`config.mk`:
```
export PLATFORM = asap7
export DESIGN_NAME = if_prefetch_queue
export DESIGN_NICKNAME = d
export VERILOG_FILES = /design/src/rtl/if_prefetch_queue.sv
export SDC_FILE = /design/constraint.sdc
export NUM_CORES = 1
export LEC_CHECK = 0
export ABC_CLOCK_PERIOD_IN_PS = 390
export BUFFER_PORTS_ARGS = -buffer_cell BUFx2_ASAP7_75t_R
export CAP_MARGIN = 5
export CORE_UTILIZATION = 45
export CORNER = TC
export DETAILED_ROUTE_END_ITERATION = 8
export PLACE_DENSITY = 0.65
export SLEW_MARGIN = 10
export SYNTH_ARGS = -nofsm -noshare
export SYNTH_HDL_FRONTEND = slang
export SYNTH_SLANG_ARGS = --single-unit
```
`constraint.sdc`:
```
# times in ps, capacitances in fF
create_clock -name clk -period 390 [get_ports clk]
set_input_delay 0 -clock clk [delete_from_list [all_inputs] [get_ports clk]]
set_output_delay 0 -clock clk [all_outputs]
set_load 1 [all_outputs]
```
`src/rtl/if_prefetch_queue.sv`:
```
// -----------------------------------------------------------------------------
// if_prefetch_queue
//   Instruction prefetch queue that sits directly upstream of the IF stage.
//   It issues sequential word fetches to a variable-latency instruction memory
//   (req/ack), buffers up to DEPTH {pc,inst} pairs and presents the head entry
//   to the CPU. A redirect from ID flushes the queue and restarts fetching at
//   the new address; a fetch that is already outstanding is drained and its
//   data thrown away.
//
//   Optional build macro: IFQ_BYPASS_EN
//     defined   - when the queue is empty and a fetch is acked, the returning
//                 word is forwarded combinationally to inst_out/pc_out.
//     undefined - outputs come only from the registered queue head.
//
// Ports
//   clk, rst            clock (rising edge), asynchronous active-low reset
//   redirect            ID resolved a taken branch/jump this cycle
//   redirect_pc[31:0]   new fetch address, bits [1:0] ignored
//   cpu_stall           1 = CPU does not consume the head this cycle
//   inst_out[31:0]      head instruction (32'hffffffff when nothing valid)
//   pc_out[31:0]        address of inst_out (fetch pc when queue empty)
//   inst_valid          inst_out holds a real instruction
//   mem_req             fetch request, held until mem_ack
//   mem_addr[31:0]      fetch address, word aligned, stable while mem_req
//   mem_ack             memory returns mem_rdata for the held request
//   mem_rdata[31:0]     fetched instruction
//   occupancy           number of valid entries in the queue
//   o_dbg_state[1:0]    fetch FSM state (0 IDLE, 1 WAIT, 2 DROP)
//
// Handshake: mem_req rises with mem_addr valid and both stay constant until a
//   cycle in which mem_ack=1; that cycle completes the transfer (ack in the
//   first cycle of the request is allowed). The CPU side consumes the head on
//   every rising edge where inst_valid=1 and cpu_stall=0.
// -----------------------------------------------------------------------------
module if_prefetch_queue #(
  parameter int          DEPTH    = 4,
  parameter logic [31:0] RESET_PC = 32'h00400000
) (
  input  logic                     clk,
  input  logic                     rst,
  input  logic                     redirect,
  input  logic [31:0]              redirect_pc,
  input  logic                     cpu_stall,
  output logic [31:0]              inst_out,
  output logic [31:0]              pc_out,
  output logic                     inst_valid,
  output logic                     mem_req,
  output logic [31:0]              mem_addr,
  input  logic                     mem_ack,
  input  logic [31:0]              mem_rdata,
  output logic [$clog2(DEPTH):0]   occupancy,
  output logic [1:0]               o_dbg_state
);

  localparam int AW = $clog2(DEPTH);
  localparam int OW = AW + 1;
  localparam logic [OW-1:0] DEPTH_C = OW'(DEPTH);

  typedef enum logic [1:0] {
    S_IDLE = 2'd0,
    S_WAIT = 2'd1,
    S_DROP = 2'd2
  } state_t;

  state_t         r_state;
  state_t         w_state_nxt;

  logic [31:0]    r_pc_q   [DEPTH];
  logic [31:0]    r_inst_q [DEPTH];
  logic [AW-1:0]  r_head;
  logic [AW-1:0]  r_tail;
  logic [OW-1:0]  r_occ;
  logic [31:0]    r_fpc;     // next sequential fetch address
  logic [31:0]    r_addr;    // address of the request on the bus

  logic           w_empty;
  logic           w_ack_wait;
  logic           w_bypass;
  logic           w_pop;
  logic           w_push;
  logic           w_issue;
  logic [OW-1:0]  w_occ_nxt;
  logic [31:0]    w_fpc_nxt;

  assign w_empty    = (r_occ == '0);
  assign w_ack_wait = (r_state == S_WAIT) && mem_ack;

`ifdef IFQ_BYPASS_EN
  // Forward the returning word straight to the CPU when nothing is queued.
  assign w_bypass = w_empty && w_ack_wait && !redirect;
`else
  assign w_bypass = 1'b0;
`endif

  // A bypassed word that the CPU takes this cycle never enters the queue;
  // if the CPU stalls it is stored like any other fetch.
  assign w_pop  = !w_empty && !cpu_stall && !redirect;
  assign w_push = w_ack_wait && !redirect && !(w_bypass && !cpu_stall);

  always_comb begin
    w_occ_nxt = r_occ;
    if (redirect) begin
      w_occ_nxt = '0;
    end else if (w_push && !w_pop) begin
      w_occ_nxt = r_occ + OW'(1);
    end else if (!w_push && w_pop) begin
      w_occ_nxt = r_occ - OW'(1);
    end
  end

  always_comb begin
    w_fpc_nxt = r_fpc;
    if (redirect) begin
      w_fpc_nxt = {redirect_pc[31:2], 2'b00};
    end else if (w_ack_wait) begin
      w_fpc_nxt = r_fpc + 32'd4;
    end
  end

  // ---------------------------------------------------------------------------
  // FSM: state register
  // ---------------------------------------------------------------------------
  always_ff @(posedge clk or negedge rst) begin
    if (!rst) begin
      r_state <= S_IDLE;
    end else begin
      r_state <= w_state_nxt;
    end
  end

  // ---------------------------------------------------------------------------
  // FSM: next state
  //   A new request is only started when the queue will still have room for
  //   its data, counting the request itself, so the queue cannot overflow.
  // ---------------------------------------------------------------------------
  always_comb begin
    w_state_nxt = r_state;
    case (r_state)
      S_IDLE: begin
        if (!redirect && (r_occ < DEPTH_C)) begin
          w_state_nxt = S_WAIT;
        end
      end
      S_WAIT: begin
        if (redirect) begin
          w_state_nxt = mem_ack ? S_IDLE : S_DROP;
        end else if (mem_ack) begin
          w_state_nxt = (w_occ_nxt < DEPTH_C) ? S_WAIT : S_IDLE;
        end
      end
      S_DROP: begin
        // The stale request completes; a redirect here only moves r_fpc.
        if (mem_ack) begin
          w_state_nxt = S_IDLE;
        end
      end
      default: w_state_nxt = S_IDLE;
    endcase
  end

  // ---------------------------------------------------------------------------
  // FSM: outputs
  // ---------------------------------------------------------------------------
  always_comb begin
    mem_req     = (r_state != S_IDLE);
    o_dbg_state = r_state;
  end

  // A fresh bus address is loaded whenever a new request begins.
  assign w_issue = (w_state_nxt == S_WAIT) && ((r_state == S_IDLE) || w_ack_wait);

  // ---------------------------------------------------------------------------
  // Queue pointers, occupancy and fetch address
  // ---------------------------------------------------------------------------
  always_ff @(posedge clk or negedge rst) begin
    if (!rst) begin
      r_head <= '0;
      r_tail <= '0;
      r_occ  <= '0;
      r_fpc  <= RESET_PC;
      r_addr <= RESET_PC;
    end else begin
      r_occ <= w_occ_nxt;
      r_fpc <= w_fpc_nxt;
      if (w_issue) begin
        r_addr <= w_fpc_nxt;
      end
      if (redirect) begin
        r_head <= '0;
        r_tail <= '0;
      end else begin
        if (w_push) begin
          r_tail <= r_tail + AW'(1);
        end
        if (w_pop) begin
          r_head <= r_head + AW'(1);
        end
      end
    end
  end

  // Storage needs no reset: entries are only read while counted in r_occ.
  always_ff @(posedge clk) begin
    if (w_push) begin
      r_pc_q[r_tail]   <= r_addr;
      r_inst_q[r_tail] <= mem_rdata;
    end
  end

  // ---------------------------------------------------------------------------
  // CPU-facing outputs
  // ---------------------------------------------------------------------------
  always_comb begin
    inst_valid = 1'b0;
    inst_out   = 32'hffffffff;
    pc_out     = r_fpc;
    if (w_bypass) begin
      inst_valid = 1'b1;
      inst_out   = mem_rdata;
      pc_out     = r_addr;
    end else if (!w_empty) begin
      inst_valid = 1'b1;
      inst_out   = r_inst_q[r_head];
      pc_out     = r_pc_q[r_head];
    end
  end

  assign mem_addr  = r_addr;
  assign occupancy = r_occ;

endmodule

```
# Word-level counts from Yosys, hierarchy flattened
# Memory sizes are Yosys's and may differ from the RTL's.
# Index checks and enable logic that the tools add are counted.
[word_totals] inputBits=69 reg_bits=73 romBits=0 latch_bits=0 memories=2 ramBits=256
[op_classes] n_bitwise=0 mul=0 n_addsub=5 shift=0 n_div=0 order_cmp=2 n_eq_ne=3 n_mux=21 n_reduce_logical=19
[mem_list] memory="r_inst_q" depth=4 width=32 rd=1 rd_ports_with_merged_regs=0 wr=1 line="69" text="logic [31:0] r_inst_q [DEPTH];"
[mem_list] memory="r_pc_q" depth=4 width=32 rd=1 rd_ports_with_merged_regs=0 wr=1 line="68" text="logic [31:0] r_pc_q [DEPTH];"
[op_table] operator="32-bit two-way mux" count=4
[op_table] operator="32-bit by 3-bit adder with 32-bit output (second input constant)" count=1
[op_table] operator="2-bit two-way mux" count=9
[op_table] operator="3-bit two-way mux" count=3
[op_table] operator="1-bit logical AND" count=8
[op_table] operator="3-bit less-than comparator (second input constant)" count=2
[op_table] operator="2-bit one-hot mux with 3 select lines" count=1
[op_table] operator="2-bit nonzero test" count=3
[op_table] operator="1-bit logical NOT" count=5
[op_table] operator="2-bit by 1-bit adder with 2-bit output (second input constant)" count=2
[op_table] operator="2-bit by 1-bit == test with 1-bit output (second input constant)" count=2
[op_table] operator="1-bit two-way mux" count=4
[op_table] operator="3-bit by 1-bit adder with 3-bit output (second input constant)" count=1
[op_table] operator="3-bit logical NOT" count=1
[op_table] operator="3-bit by 1-bit subtractor with 3-bit output (second input constant)" count=1
[op_table] operator="2-bit == test (second input constant)" count=1
[op_table] operator="2-bit logical NOT" count=1
[op_table] operator="1-bit logical OR" count=1

# Depth between registers and ports, before layout
# Gate-level depths: netlist of the first run.
[logic_depth] depth_word=15 ltp_mapped=9

# Least setup slack after synthesis of the first run
# Ideal clock, no wire load.
[synth_path] path_kind="register to register" startpoint="register r_fpc[2]" endpoint="register r_addr[22] (netlist: mem_addr[22])" path_buffers=1 arrival_ps=324.3 path_slack_ps=39.8 stages_incl_launch_ff=8 required_ps=364.1 period_less_slack_ps=350.2 setup_ps=25.9 cell_sequence="DFFASRHQNx1 OR3x1 OR4x1 BUFx2 OR5x1 OA21x2 OR3x1 AOI21x1"
[synth_between] elab_chain_len=3
[synth_rtl] element="start, declared" line="73" text="logic [31:0] r_fpc;"
[synth_rtl] element="start signal, assigned" line="184" text="r_fpc <= w_fpc_nxt;"
[synth_rtl] element="32-bit by 3-bit adder with 32-bit output" line="116" text="w_fpc_nxt = r_fpc + 32'd4;"
[synth_rtl] element="32-bit two-way mux" line="115" text="end else if (w_ack_wait) begin"
[synth_rtl] element="32-bit two-way mux" line="113" text="if (redirect) begin"
[synth_rtl] element="end signal, assigned" line="186" text="r_addr <= w_fpc_nxt;"
[synth_rtl] element="end, declared" line="74" text="logic [31:0] r_addr;"
# No other way between the ends.
# A chain may end at the register's enable or synchronous reset.

# Worst setup path after layout of the first run
[layout_path] startpoint="register r_head[1]" endpoint="output inst_out[15]"
[layout_between] elab_chain_len=2
[layout_rtl] element="start, declared" line="70" text="logic [AW-1:0] r_head;"
[layout_rtl] element="start signal, assigned" line="196" text="r_head <= r_head + AW'(1);"
[layout_rtl] element="memory 4 x 32 bit"
[layout_rtl] element="32-bit two-way mux" line="221" text="end else if (!w_empty) begin"
[layout_rtl] element="end, declared" line="44" text="output logic [31:0] inst_out,"
# No other way between the ends.

==> impl_results.rst, run 1 <==
.. list-table::
   :header-rows: 1

   * - Metric
     - Value
   * - Overflow after GRT
     - 0
   * - Initial Utilization
     - 0.455
   * - Clock tree from TritonCTS
     - built
   * - Total CTS buffers
     - 19
   * - Max Cap Viol
     - 0
   * - Number of distinct standard cells referenced by the synthesized netlist
     - 27
   * - H-tree depth
     - 1
   * - Ys flop type
     - DFFHQNx1_ASAP7_75t_R
   * - Synth-to-layout area growth
     - 21.1%
   * - Buffers from clock root to sink, at most
     - 3
   * - Post-Route Hold Slack
     - 4.00 ps
   * - Final setup violation count
     - 5
   * - Biggest area contributors in the synthesized netlist
     - DFFHQNx1_ASAP7_75t_R 32%, DFFASRHQNx1_ASAP7_75t_R 12%, NAND2x1_ASAP7_75t_R 8.9%
   * - Slew Limit Headroom
     - 0.254
   * - Internal power summed over all cells
     - approximately 2.4 mW
   * - Synth Area per Inst
     - 0.130 sq um
   * - Required time of the worst setup path
     - 390 ps
   * - Slew Limit Fails
     - 0
   * - Switching power of the nets
     - 1.11 mW
   * - Share of total power consumed by net switching
     - 0.312
   * - Area of the die
     - 606 sq um
   * - Yosys synthesis warning count
     - 1
   * - Number of I/O port buffers
     - about 170
   * - Final hold violation count
     - 0
   * - Cell type with the highest aggregate area in the netlist
     - DFFHQNx1_ASAP7_75t_R
   * - Power per Cell Area
     - 12800 nW/um^2
   * - Clk slew on worst S/H paths
     - 18 ps
   * - Startpoint types
     - flip-flop
   * - Start point of the critical path
     - r_head[1]
   * - Share of the yosys chip area belonging to registers
     - 0.445
   * - Share of layout cells above drive strength 1
     - 0.450
   * - Die width
     - 24.6 um
   * - Syn Std Cell Area
     - 230 sq um
   * - HPWL reported at the end of detailed placement
     - 3220 um
   * - Multi-input gate area in the final layout
     - 110 sq um
   * - Power share of the combinational group
     - 0.374
   * - Area of the placeable core
     - 506 sq um
   * - Post-layout net count
     - around 2300
   * - Area taken by flip-flops and latches
     - slightly above 100 sq um
   * - Maximum fanout count along the critical path
     - around 120
   * - Core Rows
     - 83
   * - Unrepaired setup endpoints after global routing
     - no
   * - Maximum ir drop on the vdd rail
     - approximately 5.6 mV
   * - Filler cell count in the final layout
     - 2589
   * - Most frequently used cell type in the post-synthesis netlist
     - DFFHQNx1_ASAP7_75t_R
   * - Final worst slack
     - -5.52 ps
   * - Clock power frac
     - 0.212
   * - Vert. Die Dim
     - 24.6 um
   * - First DRT Iteration DRCs
     - roughly 250
   * - Share of flip-flops with an asynchronous set or reset
     - 0.222
   * - List of most frequent post-synthesis cells
     - 256 x DFFHQNx1_ASAP7_75t_R, 234 x NAND2x1_ASAP7_75t_R, 181 x AO21x1_ASAP7_75t_R
   * - Via total after detailed routing
     - 17600
   * - Number of clock sinks seen by CTS
     - 329
   * - Post-layout minimum cycle time
     - slightly below 400 ps
   * - FF-to-FF Start
     - r_fpc[9]
   * - Insertion delay to the later sink of the worst-skew pair
     - 91 ps
   * - Worst hold-check path type
     - input port to flip-flop
   * - Share of the clock period used by the worst path after layout
     - 1.01
   * - Global-route usage over all layers
     - 0.103
   * - Clock root cell
     - BUFx8_ASAP7_75t_R
   * - Peak clock frequency supported by timing
     - 2530 MHz
   * - Summed negative setup slack over all endpoints
     - -14.1 ps
   * - Average vias per placed instance
     - 7.16
   * - Cells after Synth
     - 1767
   * - Worst Max-Slew Pin Slew
     - 239 ps
   * - Crit path capture type
     - primary output
   * - Final RePlAce weighted congestion
     - 0.552
   * - P_leak
     - 238 nW
   * - Sequential power share
     - 0.414
   * - WL final
     - 5310 um
   * - Arrival time at the worst endpoint
     - between 300 and 400 ps
   * - First-pass iteration count of the detailed router
     - 4
   * - Category of the critical setup timing path
     - flip-flop to primary output
   * - Worst Hold Launch
     - mem_rdata[11]
   * - Inserted Diodes
     - 0
   * - Run status
     - finished, violations left
   * - Violated checks
     - setup timing
   * - Overall power consumption
     - 3.56 mW
   * - Final cell count without fillers
     - 2454
   * - Setup skew after layout
     - ~9.5 ps
   * - Placed instance count
     - around 2100
   * - Area share of the largest cell type after synthesis
     - 0.324
   * - Ports placed on the boundary
     - around 170
   * - Post-detailed-route DRC marker count
     - 0
   * - Flop and latch count out of synthesis
     - 329
   * - Maximum number of pins on one net before global-route repair
     - ~120
   * - Utilization after layout
     - 0.551
   * - Count of nets left with antenna violations after detail routing
     - 0
   * - Routed len/inst
     - 2.16 um
   * - Number of global-route vias before repair
     - approximately 16000
   * - Global-route wire length before repair
     - 8250 um
power by group through the flow:
stage,clock network [mW],registers (mW),logic (mW)
floorplan,0,1.49,0.966
global placement,0,1.50,1.23
detailed placement,0,1.50,1.23
CTS,0.761,1.48,1.31
global route,0.789,1.49,1.40
finish,0.753,1.47,1.33
metrics by stage:
| stage | setup slack (ps) | cell area, sq um |
|---|---|---|
| final | -5.52 | 279 |
| after global routing | 3.21 | 279 |
| after CTS | 4.11 | 278 |
| after detailed placement | 37.3 | 246 |
| after global placement | 39.2 | 246 |
| after floorplan | 39.8 | 233 |
sequential cells by signal, indices dropped and copies added (netlist names):
name and cells:
o_dbg_state 2, r_tail 2, r_fpc 32, mem_addr 32
occupancy 3, r_pc_q 128, r_head 2, r_inst_q 128
kinds of logic after synthesis:
kind of cell,count (synthesis),synth area share
xor gates and xnor gates,24,0.0167
DFF,329,0.445
AOI/OAI and AO/OA,552,0.248
other,1,0.000190
and+or+nand+nor,549,0.214
buffers and inverters,312,0.0770
layout make-up:
type | count | share of cell area
repair buffers | 549 | 0.152
tie cells | 73 | 0.0115
clock inverters | 3 | 0.00204
inverters | 178 | 0.0280
multi-input cells | 1125 | 0.395
well taps | 166 | 0.0174
flip-flops and latches | 329 | 0.367
clock buffers | 31 | 0.0266
routing by layer:
layer  up-vias  GRT usage  wire length, um
M1        6792          -                -
M3         978      0.210             2550
M6           0          0                0
M7           -          0                0
M4         111     0.0232              529
M2        9693      0.252             2120
M5           0     0.0155              111
cells in the final DEF (no fill, tap or decap), types with 2 or more instances in the layout:
master / netlist / layout
DFFASRHQNx1_ASAP7_75t_R: 73 / 73
BUFx8_ASAP7_75t_R: 0 / 5
XNOR2x2_ASAP7_75t_R: 14 / 14
OR2x2_ASAP7_75t_R: 7 / 7
NAND2x2_ASAP7_75t_R: 0 / 2
AO31x2_ASAP7_75t_R: 2 / 2
BUFx4f_ASAP7_75t_R: 0 / 7
OA211x2_ASAP7_75t_R: 129 / 129
AND3x1_ASAP7_75t_R: 15 / 15
BUFx16f_ASAP7_75t_R: 0 / 17
INVx2_ASAP7_75t_R: 1 / 2
DFFHQNx1_ASAP7_75t_R: 256 / 256
BUFx2_ASAP7_75t_R: 131 / 498
XOR2x2_ASAP7_75t_R: 10 / 10
OA21x2_ASAP7_75t_R: 164 / 164
AOI21x1_ASAP7_75t_R: 42 / 42
OR3x1_ASAP7_75t_R: 69 / 69
BUFx24_ASAP7_75t_R: 0 / 2
OR4x1_ASAP7_75t_R: 22 / 22
NAND2x1_ASAP7_75t_R: 234 / 232
AND2x2_ASAP7_75t_R: 115 / 115
INVx1_ASAP7_75t_R: 177 / 176
BUFx6f_ASAP7_75t_R: 2 / 9
NOR3x1_ASAP7_75t_R: 6 / 6
BUFx3_ASAP7_75t_R: 1 / 37
AO21x1_ASAP7_75t_R: 181 / 181
OAI21x1_ASAP7_75t_R: 33 / 33
OR5x1_ASAP7_75t_R: 10 / 10
NOR2x1_ASAP7_75t_R: 70 / 70
BUFx10_ASAP7_75t_R: 0 / 4
TIEHIx1_ASAP7_75t_R: 1 / 73
final timing paths:
kind                                    to  slack (ps)  cells past startpoint
max                           inst_out[15]          -6                      4
max in group asynchronous        r_head[1]         285                      9
min in group asynchronous        r_fpc[22]          13                      8
min reg2reg                   mem_addr[29]          56                      1
min                        r_inst_q[3][11]           4                      6
max reg2reg                      r_fpc[23]          17                      7
what timing repair did:
action                                 in CTS  in global routing
pin swaps                                   0                  1
resized for setup                           3                  8
hold buffers                              327                  0
setup buffers                               0                  4
endpoints found under the hold margin     267                  0
gates cloned                                0                  1
setup endpoints to repair                  32                 46
worst max-delay path, cell delays in order, from the launching register on:
cell and delay (ps):
DFFASRHQNx1_ASAP7_75t_R 69, BUFx10_ASAP7_75t_R 47, OA211x2_ASAP7_75t_R 66, OR3x1_ASAP7_75t_R 33, BUFx2_ASAP7_75t_R 23
Power figures use the tool's default switching activity.
==> run 2, diff against run 1 <==
--- a/config.mk
+++ b/config.mk
@@ -5,13 +5,14 @@
 export SDC_FILE = /design/constraint.sdc
 export NUM_CORES = 1
 export LEC_CHECK = 0
-export ABC_CLOCK_PERIOD_IN_PS = 390
+export ABC_CLOCK_PERIOD_IN_PS = 430
 export BUFFER_PORTS_ARGS = -buffer_cell BUFx2_ASAP7_75t_R
 export CAP_MARGIN = 5
 export CORE_UTILIZATION = 45
 export CORNER = TC
 export DETAILED_ROUTE_END_ITERATION = 8
 export PLACE_DENSITY = 0.65
+export RECOVER_POWER = 25
 export SLEW_MARGIN = 10
 export SYNTH_ARGS = -nofsm -noshare
 export SYNTH_HDL_FRONTEND = slang
==> constraint.sdc (replaced) <==
# times in ps, capacitances in fF
create_clock -name clk -period 430 [get_ports clk]
set_input_delay 0 -clock clk [delete_from_list [all_inputs] [get_ports clk]]
set_output_delay 0 -clock clk [all_outputs]
set_load 1 [all_outputs]
==> impl_results.rst, run 2 (synthesized netlist as in run 1, its figures left out) <==
.. list-table::
   :header-rows: 1

   * - Metric
     - Value
   * - Core Rows
     - 83 (unchanged)
   * - Start point of the critical path
     - r_head[1]
   * - Area of the placeable core
     - 506 sq um (unchanged)
   * - Instance area at placement
     - 245 sq um (-0.33%)
   * - Summed negative setup slack over all endpoints
     - 0 ps (+14.1 ps)
   * - Worst hold-check path type
     - input port to flip-flop
   * - Inserted Diodes
     - 0 (unchanged)
   * - Overall power consumption
     - 3.23 mW (-9.1%)
   * - Clock tree from TritonCTS
     - built
   * - P_leak
     - 237 nW (-0.51%)
   * - Clk slew on worst S/H paths
     - 17 ps (about the same)
   * - H-tree depth
     - 1 (unchanged)
   * - Worst Max-Slew Pin Slew
     - 185 ps (-53.8 ps)
   * - Setup skew after layout
     - 10.4 ps (+0.877 ps)
   * - Final worst slack
     - 15.3 ps (+20.9 ps)
   * - Commonest cells after routing, fill and taps aside
     - 520 x BUFx2_ASAP7_75t_R, 256 x DFFHQNx1_ASAP7_75t_R, 234 x NAND2x1_ASAP7_75t_R
   * - Buffers from clock root to sink, at most
     - 3 (unchanged)
   * - Final hold violation count
     - 0 (unchanged)
   * - Total CTS buffers
     - 20 (+1)
   * - Area of the die
     - 606 sq um (unchanged)
   * - Worst Hold Launch
     - cpu_stall
   * - Summed area of non-filler cells in the final layout
     - 279 sq um (about the same)
   * - Number of clock sinks seen by CTS
     - 329 (unchanged)
   * - Post-layout minimum cycle time
     - 415 ps
   * - Share of the clock period used by the worst path after layout
     - 0.964
   * - Routed len/inst
     - 2.09 um (-3.3%)
   * - Number of global-route vias before repair
     - 16000 (-0.97%)
   * - Average vias per placed instance
     - 7.04 (-1.7%)
   * - Post-layout net count
     - 2349 (+0.21%)
   * - Biggest registers after layout
     - r_inst_q x128, r_pc_q x128
   * - FF-to-FF Start
     - o_dbg_state[0]
   * - Post-detailed-route DRC marker count
     - 0 (unchanged)
   * - Post-Route Hold Slack
     - 5.12 ps (+1.12 ps)
   * - Clock root cell
     - BUFx8_ASAP7_75t_R
   * - Crit path capture type
     - primary output
   * - Required time of the worst setup path
     - 430 ps (+40 ps)
   * - Final RePlAce weighted congestion
     - 0.568 (+2.9%)
   * - Via total after detailed routing
     - 17300 (-1.5%)
   * - Initial Utilization
     - 0.455 (unchanged)
   * - WL final
     - 5140 um (-3.1%)
   * - Slew Limit Fails
     - 0 (unchanged)
   * - Share of layout cells above drive strength 1
     - 0.450 (+0.000567)
   * - Global-route wire length before repair
     - 8080 um (-2.1%)
   * - Global-route usage over all layers
     - 0.100 (-0.00260)
   * - Overflow after GRT
     - 0 (unchanged)
   * - Category of the critical setup timing path
     - flip-flop to primary output
   * - Number of I/O port buffers
     - 169 (unchanged)
   * - Peak clock frequency supported by timing
     - 2410 MHz
   * - First-pass iteration count of the detailed router
     - 4 (unchanged)
   * - Count of nets left with antenna violations after detail routing
     - 0 (unchanged)
   * - Final setup violation count
     - 0 (-5)
   * - Worst reg-to-reg setup slack
     - 31 ps (+14 ps)
   * - Most frequent standard cell in the layout excluding fill and tap cells
     - BUFx2_ASAP7_75t_R
   * - Utilization after layout
     - 0.551 (about the same)
   * - Power per Cell Area
     - 11600 nW/um^2 (-9.1%)
   * - Run status
     - finished, final reports clean
   * - Slew Limit Headroom
     - 0.422 (+0.168)
   * - HPWL reported at the end of detailed placement
     - 3190 um (-0.88%)
   * - Insertion delay to the later sink of the worst-skew pair
     - 94 ps (+2 ps)
   * - Die width
     - 24.6 um (unchanged)
   * - Arrival time at the worst endpoint
     - 415 ps (+19 ps)
   * - Placed instance count
     - 2078 (-0.48%)
   * - Maximum ir drop on the vdd rail
     - 5.34 mV (-4.9%)
   * - Worst hold path depth
     - 5 (-1)
   * - Synth-to-layout area growth
     - 21.1% (about the same)
   * - Max Cap Viol
     - 0 (unchanged)
   * - Endpoint with the worst hold slack
     - occupancy[2]
   * - Worst reg-to-reg path cell count
     - 8 (+1)
   * - Maximum fanout count along the critical path
     - 36 (-69%)
   * - Final cell count without fillers
     - 2460 (+0.24%)
   * - Maximum number of pins on one net before global-route repair
     - 88 (-26%)
   * - Ports placed on the boundary
     - 172 (unchanged)
   * - Vert. Die Dim
     - 24.6 um (unchanged)
   * - Unrepaired setup endpoints after global routing
     - no
   * - Pre-CTS WS
     - 61.6 ps (+24.3 ps)
   * - Postcts setup bufs
     - 0 (unchanged)
   * - Reg2reg end
     - r_inst_q[0][2]
   * - Startpoint types
     - flip-flop
   * - First DRT Iteration DRCs
     - 349 (+41%)
## run 2: critical path, stage by stage (launching register included)
cell and delay [ps]:
DFFASRHQNx1_ASAP7_75t_R 111, BUFx6f_ASAP7_75t_R 51, BUFx6f_ASAP7_75t_R 38, NAND2x1_ASAP7_75t_R 14
OA211x2_ASAP7_75t_R 36, OR3x1_ASAP7_75t_R 32, BUFx2_ASAP7_75t_R 22
## run 2: report_power, final
group          internal (mW)  switching, mW  leakage [nW]  total, mW
registers               1.19          0.154          70.3       1.34
logic                  0.657          0.519           154       1.18
clock network          0.383          0.331          12.7      0.714
## run 2: layout make-up
| type | instances | area (sq um) |
|---|---|---|
| clock inverters | 8 | 0.889 |
| well taps | 166 | 4.84 |
| repair buffers | 553 | 41.8 |
| inverters | 178 | 7.81 |
| flip-flops and latches | 329 | 102 |
| fillers | 2531 | 227 |
| multi-input cells | 1125 | 110 |
| tie cells | 73 | 3.19 |
| clock buffers | 28 | 7.67 |
## run 2: routing by layer
metal	vias up	global-route usage	wire length, um
M2	9477	0.246	2110
M5	0	0.0190	132
M6	0	0	0
M4	120	0.0214	462
M1	6803	-	-
M3	916	0.203	2440
M7	-	0	0
## run 2: what timing repair did
action                                  in CTS  in global routing
endpoints found under the hold margin      227                  2
endpoints found under the setup margin       0                  5
hold buffers                               345                  1
resized for setup                            0                  1
## run 2: how the worst max path moves through the flow
| stage | slack [ps] | cells past startpoint | endpoint |
|---|---|---|---|
| final | 15 | 6 | inst_out[12] |
| after global routing | 2 | 6 | inst_out[12] |
| after CTS | 11 | 6 | pc_out[10] |
| after detailed placement | 62 | 7 | mem_addr[28] |
| after global placement | 65 | 6 | mem_addr[23] |
| after floorplan | 80 | 7 | mem_addr[22] |
